File: src/rtl/memory_kernel_stream.sv
// Kernel window streamer: local buffer plus a row sequencer that
// packs rowCount windows of inputWidth elements into lane vectors.
module memory_kernel_stream #(
   parameter int MaxWidth = 9,
   parameter int Depth = 32,
   parameter int DataWidth = 8,
   parameter int RowWidth = 8,
   localparam int AddrWidth = $clog2(Depth),
   localparam int LenWidth = $clog2(MaxWidth + 1)
) (
   input  logic                          clk,
   input  logic                          rst,
   input  logic                          writeEn,
   input  logic [AddrWidth-1:0]          writeAddr,
   input  logic [DataWidth-1:0]          dataIn,
   input  logic                          routeEn,
   input  logic [AddrWidth-1:0]          startAddr,
   input  logic [LenWidth-1:0]           inputWidth,
   input  logic [RowWidth-1:0]           rowCount,
   input  logic [AddrWidth-1:0]          rowStride,
   input  logic                          outReady,
   output logic                          outValid,
   output logic [MaxWidth*DataWidth-1:0] dataOut,
   output logic                          busy,
   output logic                          finished,
   output logic [2:0]                    state
);

   typedef enum logic [2:0] {
      IDLE = 3'd0,
      READ = 3'd1,
      LAST = 3'd2,
      OUT  = 3'd3,
      DONE = 3'd4
   } stateT;

   localparam logic [LenWidth-1:0] MaxLen =
      LenWidth'(MaxWidth);

   stateT curState;
   stateT nextState;

   logic [DataWidth-1:0] mem [Depth];
   logic [DataWidth-1:0] lanes [MaxWidth];
   logic [DataWidth-1:0] rdData;
   logic [LenWidth-1:0]  rdLane;
   logic                 rdPend;

   logic [AddrWidth-1:0] rowBase;
   logic [AddrWidth-1:0] strideQ;
   logic [RowWidth-1:0]  rowsLeft;
   logic [LenWidth-1:0]  widthQ;
   logic [LenWidth-1:0]  kCnt;

   logic [LenWidth-1:0]  effW;
   logic [AddrWidth-1:0] rdAddr;
   logic                 emptyJob;
   logic                 lastRead;

   assign effW = (inputWidth > MaxLen) ? MaxLen : inputWidth;
   assign emptyJob = (effW == '0) || (rowCount == '0);
   assign lastRead = (kCnt == widthQ - LenWidth'(1));
   assign rdAddr = rowBase + AddrWidth'(kCnt);

   assign state = curState;

   // Buffer write port; contents survive reset.
   always_ff @(posedge clk) begin
      if (writeEn) begin
         mem[writeAddr] <= dataIn;
      end
   end

   // Next-state decode and handshake-facing outputs.
   always_comb begin
      nextState = curState;
      outValid = 1'b0;
      busy = 1'b1;
      unique case (curState)
         IDLE: begin
            busy = 1'b0;
            if (routeEn) begin
               nextState = emptyJob ? DONE : READ;
            end
         end
         READ: begin
            if (lastRead) begin
               nextState = LAST;
            end
         end
         LAST: begin
            nextState = OUT;
         end
         OUT: begin
            outValid = 1'b1;
            if (outReady) begin
               nextState = (rowsLeft != '0) ? READ : DONE;
            end
         end
         DONE: begin
            nextState = IDLE;
         end
         default: begin
            nextState = IDLE;
         end
      endcase
   end

   // State register, job latch, read sequencing and lane capture.
   always_ff @(posedge clk) begin
      if (!rst) begin
         curState <= IDLE;
         finished <= 1'b0;
         rowBase  <= '0;
         strideQ  <= '0;
         rowsLeft <= '0;
         widthQ   <= '0;
         kCnt     <= '0;
         rdData   <= '0;
         rdLane   <= '0;
         rdPend   <= 1'b0;
         lanes    <= '{default: '0};
      end else begin
         curState <= nextState;
         finished <= (curState == DONE);
         case (curState)
            IDLE: begin
               if (routeEn) begin
                  rowBase  <= startAddr;
                  strideQ  <= rowStride;
                  rowsLeft <= rowCount - RowWidth'(1);
                  widthQ   <= effW;
                  kCnt     <= '0;
                  rdPend   <= 1'b0;
                  lanes    <= '{default: '0};
               end
            end
            READ: begin
               rdData <= mem[rdAddr];
               rdLane <= kCnt;
               rdPend <= 1'b1;
               kCnt   <= kCnt + LenWidth'(1);
               if (rdPend) begin
                  lanes[rdLane] <= rdData;
               end
            end
            LAST: begin
               if (rdPend) begin
                  lanes[rdLane] <= rdData;
               end
               rdPend <= 1'b0;
            end
            OUT: begin
               if (outReady && rowsLeft != '0) begin
                  rowBase  <= rowBase + strideQ;
                  rowsLeft <= rowsLeft - RowWidth'(1);
                  kCnt     <= '0;
                  lanes    <= '{default: '0};
               end
            end
            default: begin
            end
         endcase
      end
   end

   // Pack lanes into the output vector, lane 0 in the low bits.
   always_comb begin
      dataOut = '0;
      for (int k = 0; k < MaxWidth; k++) begin
         dataOut[k*DataWidth +: DataWidth] = lanes[k];
      end
   end

endmodule
File: config.mk
export PLATFORM = ihp-sg13g2
export DESIGN_NAME = memory_kernel_stream
export DESIGN_NICKNAME = d
export VERILOG_FILES = /design/src/rtl/memory_kernel_stream.sv
export SDC_FILE = /design/constraint.sdc
export NUM_CORES = 1
export LEC_CHECK = 0
export BUFFER_PORTS_ARGS = -buffer_cell sg13g2_buf_2
export CAP_MARGIN = 10
export CORE_ASPECT_RATIO = 0.6
export CORE_UTILIZATION = 40
export DETAILED_ROUTE_END_ITERATION = 6
export PLACE_DENSITY = 0.6
export SYNTH_ARGS = -nofsm -noshare
export SYNTH_HDL_FRONTEND = slang
export SYNTH_SLANG_ARGS = --single-unit
File: constraint.sdc
create_clock -name clk -period 1.7 [get_ports clk]
set_input_delay 0.17 -clock clk [delete_from_list [all_inputs] [get_ports clk]]
set_output_delay 0.17 -clock clk [all_outputs]
set_load 0.03 [all_outputs]
==> run summary, run 1 <==
Die height -> 253 um
Synth cell types -> 32
Max incr delay on CP -> 0.37 ns
Tap cells -> 0
Yosys top cell area share -> 57.1%
Final ANT Viol Nets -> 0
Max transition margin -> 81.9%
Number of global-route vias before repair -> 12600
Starting Density -> 40.6%
Initial antenna violation count -> 0
HPWL Detailed -> 48900 um
Final setup violation count -> 0
Cell Pwr Density -> 662 mW/mm^2
Routability cong. -> 0.442
Clock Latency Late Sink -> 0.28 ns
Post-synthesis register bit count -> 371
CTS Hold Bufs -> 0
Post-Synthesis Cell Area -> 0.0318 mm^2
CP bufs+invs -> 2
Max-fanout violation count -> 0
Fin. Hold Viols -> 0
First-pass GRT wire length -> 96400 um
Final nets -> 1975
Die area -> 0.101 mm^2
DRT Pass-1 Iters -> 4
Final non-filler cell total -> 1935
Total gr overflow -> 0
Status -> finished, final reports clean
Crit path max-delay cell type -> xnor2_1
Max Cap Viol -> 0
Mapped Cells -> 1364
Worst setup SP type -> flop
Most common cell after layout, fill and taps aside -> tiehi
Setup crit end kind -> flop
TritonCTS Sinks -> 371
Synth-to-layout area growth -> 21.3%
Synth top area cells -> dfrbpq_1 (57%), mux2_1 (15%), mux4_1 (9.6%), nor2_1 (3.1%), buf_1 (2.7%)
Routed wire per std cell -> 33.5 um
Worst Path Max Fanout -> 5
Commonest non-fill, non-tap cells in the layout -> tiehi (371), dfrbpq_1 (370), mux2_1 (264), buf_2 (150), nor2_1 (138)
Inserted Diodes -> 0
WL final -> 64900 um
Vias -> 11400
Row count -> 57
Num CTS Buffers -> 56
Area leader, netlist -> dfrbpq_1
Worst hold-check path type -> in2reg
Syn_area_per_cell -> 23.3 um^2
Root buffer cell -> buf_16
Placed Cells -> 1873
DRT iter0 DRCs -> 576
H-tree levels -> 3
Maximum clock rate -> 622 MHz
Worst IR Drop VDD -> 9.51 mV
Io pins -> 118
P_leak -> 2740 nW
Largest net degree at the start of global routing -> 9
CP Cell Sequence -> buf_1, nor2_1, nor2_1, xnor2_1, buf_8, mux4_1, a21oi_1, a21oi_1
CTS tree -> built
Final worst path period need -> 1.61 ns
Fill count -> 4236
CP Data Arrival Time -> 1.77 ns
Clock slew at reported path FFs -> 0.03 ns
Post-route DRC -> 0
Synth warn -> 1
Die Width -> 399 um
Pins over their slew limit -> 0
Tcrit/Tclk final -> 94.6%
Synth Flop Type -> dfrbpq_1
Setup TNS -> 0 ns
Critical Path RT -> 1.86 ns
Share of layout cells above drive strength 1 -> 12.3%
Clock skew -> 0.00796 ns
Worst-margin pin slew -> 0.455 ns
RSZ-0062 raised after global routing -> false
I/O Buffers -> 117
Core ar. -> 0.0783 mm^2
CTS Buffer Depth -> 3
Largest delay contributor family on the critical path -> XOR/XNOR gates
WS Path Type -> reg2reg
Vias/cell -> 5.89
GRT Util Overall -> 8.28%
Post-synthesis sequential area ratio -> 57.1%
## metrics by stage
step	utilization [%]	hold slack (ns)	total power (W)	setup WS (ns)	instance area, um^2
after floorplan	-	0.276	0.0168	0.205	34500
after global placement	45.8	0.294	0.0179	0.0916	35900
after detailed placement	45.8	0.298	0.0180	0.0771	35900
after CTS	49.2	0.0210	0.0256	0.0146	38500
after global routing	49.3	0.0269	0.0263	0.00374	38600
final	49.3	0.0750	0.0255	0.0915	38600
## worst min-delay path, cell delays in order
cell and delay, ns:
buf_2 0.06, nand2_1 0.04, a21oi_1 0.05
## state kept, by name, summed over array words and instances, names as in the netlist
name and count:
state 3, rowsLeft 8, dataOut 72, strideQ 5, rowBase 5, rdLane 4, kCnt 4, rdPend 1
mem 256, finished 1, rdData 8, widthQ 4
## where the power goes
part	switching (W)	internal [W]
sequential	0.000503	0.0135
clock	0.00265	0.00496
combinational	0.00178	0.00213
## timing repair
| item | in CTS | in global routing |
|---|---|---|
| resized for setup | 0 | 4 |
| endpoints found under the setup margin | 0 | 31 |
| endpoints found under the hold margin | 0 | 0 |
| setup buffers | 0 | 4 |
## cell type report
| class | instances | area (um^2) | share of cell area (%) |
|---|---|---|---|
| Tie cell | 371 | 2690 | 6.98 |
| Multi-Input combinational cell | 827 | 12300 | 31.8 |
| Sequential cell | 371 | 18200 | 47.1 |
| Timing Repair Buffer | 297 | 2740 | 7.09 |
| Clock buffer | 58 | 2630 | 6.82 |
| Inverter | 11 | 61.7 | 0.160 |
## final timing paths
check / end / slack [ns] / startpoint / cells past startpoint
setup / recovery: rdData[2] / 0.09 / rowBase[1] / 8
hold / removal: strideQ[4] / 0.08 / rowStride[4] / 3
setup reg to reg: rdData[2] / 0.09 / rowBase[1] / 8
hold reg to reg: dataOut[18] / 0.30 / dataOut[18] / 2
## kinds of logic after synthesis
kind of cell	Yosys count	share of synthesized area, %
AO/OA/AOI/OAI	186	5.88
buffers and inverters	165	4.26
other	1	0.0228
multiplexers	345	24.7
AND/OR/NAND/NOR	277	7.12
flip-flops	371	57.1
XOR/XNOR	19	0.867
## routing by layer
layer | GRT usage (%) | vias to the layer above | wire [um]
Metal5 | 0 | - | 39
Metal4 | 0.112 | 4 | 812
Metal3 | 16.0 | 128 | 33800
Metal2 | 17.0 | 5208 | 30200
Metal1 | - | 6052 | -
## cells in the mapped netlist (3+ instances only)
master    instances
buf_8             7
inv_1            11
dfrbpq_1        371
o21ai_1          41
mux4_1           80
nor3_1           13
xor2_1            7
buf_1           119
nand3b_1          7
buf_2            26
nor4_1           11
a21oi_1          55
nand2_1          50
xnor2_1          12
nor2_1          138
and2_1           12
nand2b_1         19
a21o_1            9
nor2b_1           3
nand3_1           8
or2_1             5
a22oi_1          79
nand4_1           5
mux2_1          264
Note: power is estimated with default switching activity, not from simulation.
==> run 2: changes to the inputs <==
Settings changed: CTS_BUF_LIST set to sg13g2_buf_8.
==> run summary, run 2 (synthesized netlist as in run 1, its figures left out) <==
CTS Buffer Depth -> 3 (unchanged)
Internal power -> 0.0181 W (-12%)
Worst-margin pin slew -> 0.456 ns (+0.000771 ns)
Pins over their slew limit -> 0 (unchanged)
CP Data Arrival Time -> 1.80 ns (+0.03 ns)
Tcrit/Tclk final -> 94.4% (-0.19 points)
R2r setup slk -> 0.09 ns (about the same)
Die area -> 0.101 mm^2 (unchanged)
TritonCTS Sinks -> 371 (unchanged)
Die height -> 253 um (unchanged)
First-pass GRT wire length -> 96200 um (-0.21%)
GRT Util Overall -> 8.25% (-0.024 points)
Reg power frac -> 61.8% (+6.9 points)
Synth-to-layout area growth -> 17.4%
WS Path Type -> reg2reg
Initial antenna violation count -> 0 (unchanged)
Reg2reg end -> rdData[2]
Setup crit end kind -> flop
Clock power share -> 20.9% (-8.9 points)
Net Sw Frac -> 20.0% (+0.68 points)
DRT iter0 DRCs -> 574 (-0.35%)
Biggest register -> mem
Fin. Hold Viols -> 0 (unchanged)
Worst Hold End -> strideQ[3]
Worst Path Max Fanout -> 5 (unchanged)
Worst IR Drop VDD -> 7.55 mV (-21%)
Final nets -> 1977 (+0.10%)
Inserted Diodes -> 0 (unchanged)
Placed Cells -> 1873 (unchanged)
Setup TNS -> 0 ns (unchanged)
Logic pwr share -> 17.3% (+2.0 points)
I/O Buffers -> 117 (unchanged)
Num CTS Buffers -> 56 (unchanged)
Vias -> 11400 (-0.018%)
H-tree levels -> 3 (unchanged)
Number of global-route vias before repair -> 12600 (-0.016%)
Total gr overflow -> 0 (unchanged)
Routed wire per std cell -> 33.4 um (-0.27%)
Largest net degree at the start of global routing -> 9 (unchanged)
Status -> finished, final reports clean
R2R Path Start -> rowBase[1]
Worst hold-check path type -> in2reg
P_leak -> 2780 nW (+1.3%)
Maximum clock rate -> 623 MHz (+0.20%)
Crit path max-delay cell type -> xnor2_1
Starting Density -> 40.6% (unchanged)
DRT Pass-1 Iters -> 5 (+1)
Hold Crit Depth -> 3 (unchanged)
Row count -> 57 (unchanged)
Clock Latency Late Sink -> 0.32 ns (+0.04 ns)
CTS tree -> built
Tap cells -> 0 (unchanged)
Max incr delay on CP -> 0.37 ns (about the same)
Cell Pwr Density -> 606 mW/mm^2 (-8.5%)
Largest register FFs -> 256 (unchanged)
Fill count -> 4347 (+2.6%)
Die Width -> 399 um (unchanged)
Hold Crit Start -> rowStride[3]
Critical Path RT -> 1.90 ns (+0.04 ns)
Final worst path period need -> 1.61 ns (-0.00322 ns)
Max Cap Viol -> 0 (unchanged)
Commonest non-fill, non-tap cells in the layout -> dfrbpq_1 (371), tiehi (371), mux2_1 (264), buf_2 (149), nor2_1 (138)
Clock slew at reported path FFs -> 0.03 ns (about the same)
Final setup violation count -> 0 (unchanged)
R2r worst-path depth -> 8 (unchanged)
Post-route DRC -> 0 (unchanged)
Final non-filler cell total -> 1937 (+0.10%)
Root buffer cell -> buf_8
Final ANT Viol Nets -> 0 (unchanged)
Switching pwr -> 0.00452 W (-8.3%)
Max transition margin -> 81.8% (about the same)
WL final -> 64800 um (-0.17%)
Vias/cell -> 5.88 (-0.12%)
CP Cell Sequence -> buf_1, nor2_1, nor2_1, xnor2_1, buf_8, mux4_1, a21oi_1, a21oi_1
Core ar. -> 0.0783 mm^2 (unchanged)
Worst setup SP type -> flop
Max-fanout violation count -> 0 (unchanged)
Io pins -> 118 (unchanged)
Clock skew -> 0.0126 ns (+0.00460 ns)
Routability cong. -> 0.442 (unchanged)
HPWL Detailed -> 48900 um (unchanged)
Share of layout cells above drive strength 1 -> 12.2% (-0.064 points)
## run 2: layout make-up
cell class,count,area [um^2],share of cell area [%]
clock buffers,57,1340,3.60
clock inverters,1,10.9,0.0292
inverters,11,61.7,0.165
multi-input cells,827,12300,32.9
flip-flops and latches,371,18200,48.7
tie cells,371,2690,7.21
repair buffers,299,2770,7.43
## run 2: through the flow
step	cell area, um^2	hold slack [ns]	util, %	power (W)	setup slack [ns]
CTS	37200	0.00509	47.6	0.0226	0.0469
finish	37300	0.0401	47.7	0.0226	0.0948
detailed placement	35900	0.298	45.8	0.0180	0.0771
floorplan	34500	0.276	-	0.0168	0.205
global placement	35900	0.294	45.8	0.0179	0.0916
global route	37300	0.00918	47.7	0.0234	-0.00150
## run 2: power by group through the flow
stage | sequential [W] | combinational [W] | clock (W)
finish | 0.0140 | 0.00391 | 0.00472
global route | 0.0141 | 0.00422 | 0.00509
CTS | 0.0140 | 0.00388 | 0.00478
detailed placement | 0.0141 | 0.00384 | 0
floorplan | 0.0139 | 0.00289 | 0
global placement | 0.0141 | 0.00380 | 0
## run 2: worst max-delay path by stage
| stage | startpoint | endpoint | slack, ns | depth (start not counted) |
|---|---|---|---|---|
| floorplan | state[2] | rowsLeft[7] | 0.20 | 9 |
| global placement | rowBase[1] | rdData[7] | 0.09 | 9 |
| detailed placement | rowBase[0] | rdData[2] | 0.08 | 8 |
| CTS | state[0] | outValid | 0.05 | 6 |
| global route | state[0] | dataOut[47] | -0.002 | 11 |
| finish | rowBase[1] | rdData[2] | 0.09 | 8 |
## run 2: metal layers
layer   wire length [um]  vias up  global-route usage [%]
Metal4               513        0                  0.0748
Metal2             30500     5222                    17.0
Metal1                 -     6051                       -
Metal5                 0        -                       0
Metal3             33800      117                    15.9
## run 2: what timing repair did
action	in CTS	in global routing
setup buffers	0	4
cloned	0	0
resized for setup	1	3
endpoints found under the setup margin	1	33
hold buffers	1	1
hold endpoints to repair	1	1
pin swaps	0	1
## run 2: critical path, delay by kind of cell (launching register included)
family / cells / cell delay (ns)
buffers and inverters: 2 / 0.34
muxes: 1 / 0.24
AOI/OAI and AO/OA: 2 / 0.19
and+or+nand+nor: 2 / 0.14
xor gates and xnor gates: 1 / 0.37
DFF: 1 / 0.20
==> run 3: changes to the inputs <==
Settings changed: ABC_CLOCK_PERIOD_IN_PS set to 1900.
Clock period 1.7 ns to 1.9 ns, I/O delays scaled along.
==> run summary, run 3 (synthesized netlist as in run 1, its figures left out) <==
Status -> finished, final reports clean
Final Total Pwr -> 0.0201 W (-11%)
Max Cap Viol -> 0 (unchanged)
Setup crit end kind -> output port
Final setup violation count -> 0 (unchanged)
CTS Buffer Depth -> 3 (unchanged)
Root buffer cell -> buf_8
Internal power -> 0.0161 W (-11%)
CTS tree -> built
Reg power frac -> 62.2% (+0.4 points)
Starting Density -> 40.6% (unchanged)
DP Area -> 0.0357 mm^2 (-0.56%)
Synth-to-layout area growth -> 16.5%
Inserted Diodes -> 0 (unchanged)
GRT Util Overall -> 8.20% (-0.049 points)
Cell Pwr Density -> 542 mW/mm^2 (-11%)
Die Width -> 399 um (unchanged)
Pins over their slew limit -> 0 (unchanged)
Io pins -> 118 (unchanged)
RSZ-0062 raised after global routing -> false
Clock slew at reported path FFs -> 0.04 ns (about the same)
Worst Hold End -> strideQ[0]
Number of global-route vias before repair -> 12500 (-0.56%)
Vias -> 11400 (+0.018%)
Max transition margin -> 82.7% (+0.91 points)
Fin. Hold Viols -> 0 (unchanged)
Worst Path Max Fanout -> 8 (+3)
Reg2reg end -> rdData[6]
Commonest non-fill, non-tap cells in the layout -> dfrbpq_1 (371), tiehi (371), mux2_1 (264), buf_2 (145), buf_1 (140)
R2r worst-path depth -> 9 (+1)
First-pass GRT wire length -> 95800 um (-0.38%)
Final worst path period need -> 1.75 ns
H-tree levels -> 3 (unchanged)
Worst-margin pin slew -> 0.433 ns (-0.0227 ns)
DRT Pass-1 Iters -> 5 (unchanged)
P_leak -> 2780 nW (+0.24%)
Max-fanout violation count -> 0 (unchanged)
Switching pwr -> 0.00397 W (-12%)
Die area -> 0.101 mm^2 (unchanged)
Worst IR Drop VDD -> 15.1 mV (+100%)
DRT iter0 DRCs -> 457 (-20%)
Logic pwr share -> 17.0% (-0.3 points)
Initial antenna violation count -> 0 (unchanged)
HPWL Detailed -> 48600 um (-0.49%)
Final nets -> 1971 (-0.30%)
Routed wire per std cell -> 33.1 um (-0.95%)
R2R Path Start -> kCnt[0]
Share of layout cells above drive strength 1 -> 11.2% (-1.0 points)
R2r setup slk -> 0.18 ns (+0.09 ns)
Clock power share -> 20.8% (about the same)
Setup TNS -> 0 ns (unchanged)
Final ANT Viol Nets -> 0 (unchanged)
Tap cells -> 0 (unchanged)
Worst setup SP type -> flop
Fill count -> 4369 (+0.51%)
Minimum hold slack -> 0.0549 ns (+0.0148 ns)
TritonCTS Sinks -> 371 (unchanged)
Clock Latency Late Sink -> 0.31 ns (about the same)
Net Sw Frac -> 19.8% (-0.21 points)
Critical Path RT -> 1.71 ns (-0.19 ns)
CTS Hold Bufs -> 0 (-1)
Total gr overflow -> 0 (unchanged)
Post-route DRC -> 0 (unchanged)
Clock skew -> 0.0108 ns (-0.00172 ns)
FF+latch area -> 0.0182 mm^2 (unchanged)
Largest register FFs -> 256 (unchanged)
Final non-filler cell total -> 1931 (-0.31%)
I/O Buffers -> 117 (unchanged)
Maximum clock rate -> 573 MHz
Routability cong. -> 0.438 (-0.86%)
WS Path Type -> reg2out
Largest net degree at the start of global routing -> 9 (unchanged)
Tcrit/Tclk final -> 91.9%
WL final -> 64000 um (-1.3%)
Die height -> 253 um (unchanged)
Biggest register -> mem
Placed Cells -> 1869 (-0.21%)
Row count -> 57 (unchanged)
Hold Crit Depth -> 3 (unchanged)
Vias/cell -> 5.90 (+0.33%)
CP Data Arrival Time -> 1.56 ns (-0.24 ns)
Area of the multi-input gates -> 0.0123 mm^2 (about the same)
Num CTS Buffers -> 56 (unchanged)
Worst hold-check path type -> in2reg
Hold Crit Start -> rowStride[0]
Core ar. -> 0.0783 mm^2 (unchanged)
Post-Layout Inst Area -> 0.0371 mm^2 (-0.71%)
run 3: cell count changes in the layout (fill, tap and decap cells not counted), moves of 2 or more:
| cell | change |
|---|---|
| buf_1 | +18 |
| dlygate4sd3_1 | -2 |
| buf_8 | -8 |
| buf_4 | -10 |
| buf_2 | -4 |
run 3: power groups by stage:
stage	registers (W)	clock network (W)	logic, W
6_report	0.0125	0.00417	0.00342
5_1_grt	0.0126	0.00454	0.00373
4_1_cts	0.0125	0.00424	0.00343
3_5_place_dp	0.0126	0	0.00341
3_3_place_gp	0.0126	0	0.00338
2_1_floorplan	0.0124	0	0.00259
run 3: worst max path at each step:
stage	cells after the start	from	end
2_1_floorplan	9	state[2]	rowsLeft[7]
3_3_place_gp	7	state[1]	dataOut[61]
3_5_place_dp	7	state[0]	dataOut[14]
4_1_cts	7	state[1]	outValid
5_1_grt	7	state[1]	outValid
6_report	7	state[1]	outValid
run 3: repair_timing:
item / 4_1_cts / 5_1_grt
resized for setup: 1 / 3
endpoints found under the setup margin: 1 / 50
setup buffers: 0 / 4
run 3: worst max-delay path, stage by stage (launching register included):
cell and delay, ns:
dfrbpq_1 0.26, nand3b_1 0.16, buf_2 0.15, buf_2 0.14, buf_1 0.15, buf_1 0.16, inv_2 0.10, buf_2 0.14
run 3: stage by stage:
step / utilization (%) / setup slack [ns]
after floorplan: - / 0.405
after global placement: 45.6 / 0.156
after detailed placement: 45.6 / 0.140
after CTS: 47.3 / 0.0310
after global routing: 47.3 / 0.0184
final: 47.3 / 0.154
run 3: area by class of cell:
type	count	share of cell area (%)
Multi-Input combinational cell	827	33.1
Inverter	11	0.166
Tie cell	371	7.26
Clock buffer	57	3.63
Timing Repair Buffer	293	6.75
Clock inverter	1	0.0294
Sequential cell	371	49.0
run 3: per-layer routing:
| metal | up-vias | track usage [%] | wire, um |
|---|---|---|---|
| Metal1 | 6042 | - | - |
| Metal2 | 5251 | 16.9 | 29800 |
| Metal3 | 99 | 15.8 | 33600 |
| Metal4 | 0 | 0.0499 | 546 |
| Metal5 | - | 0 | 0 |
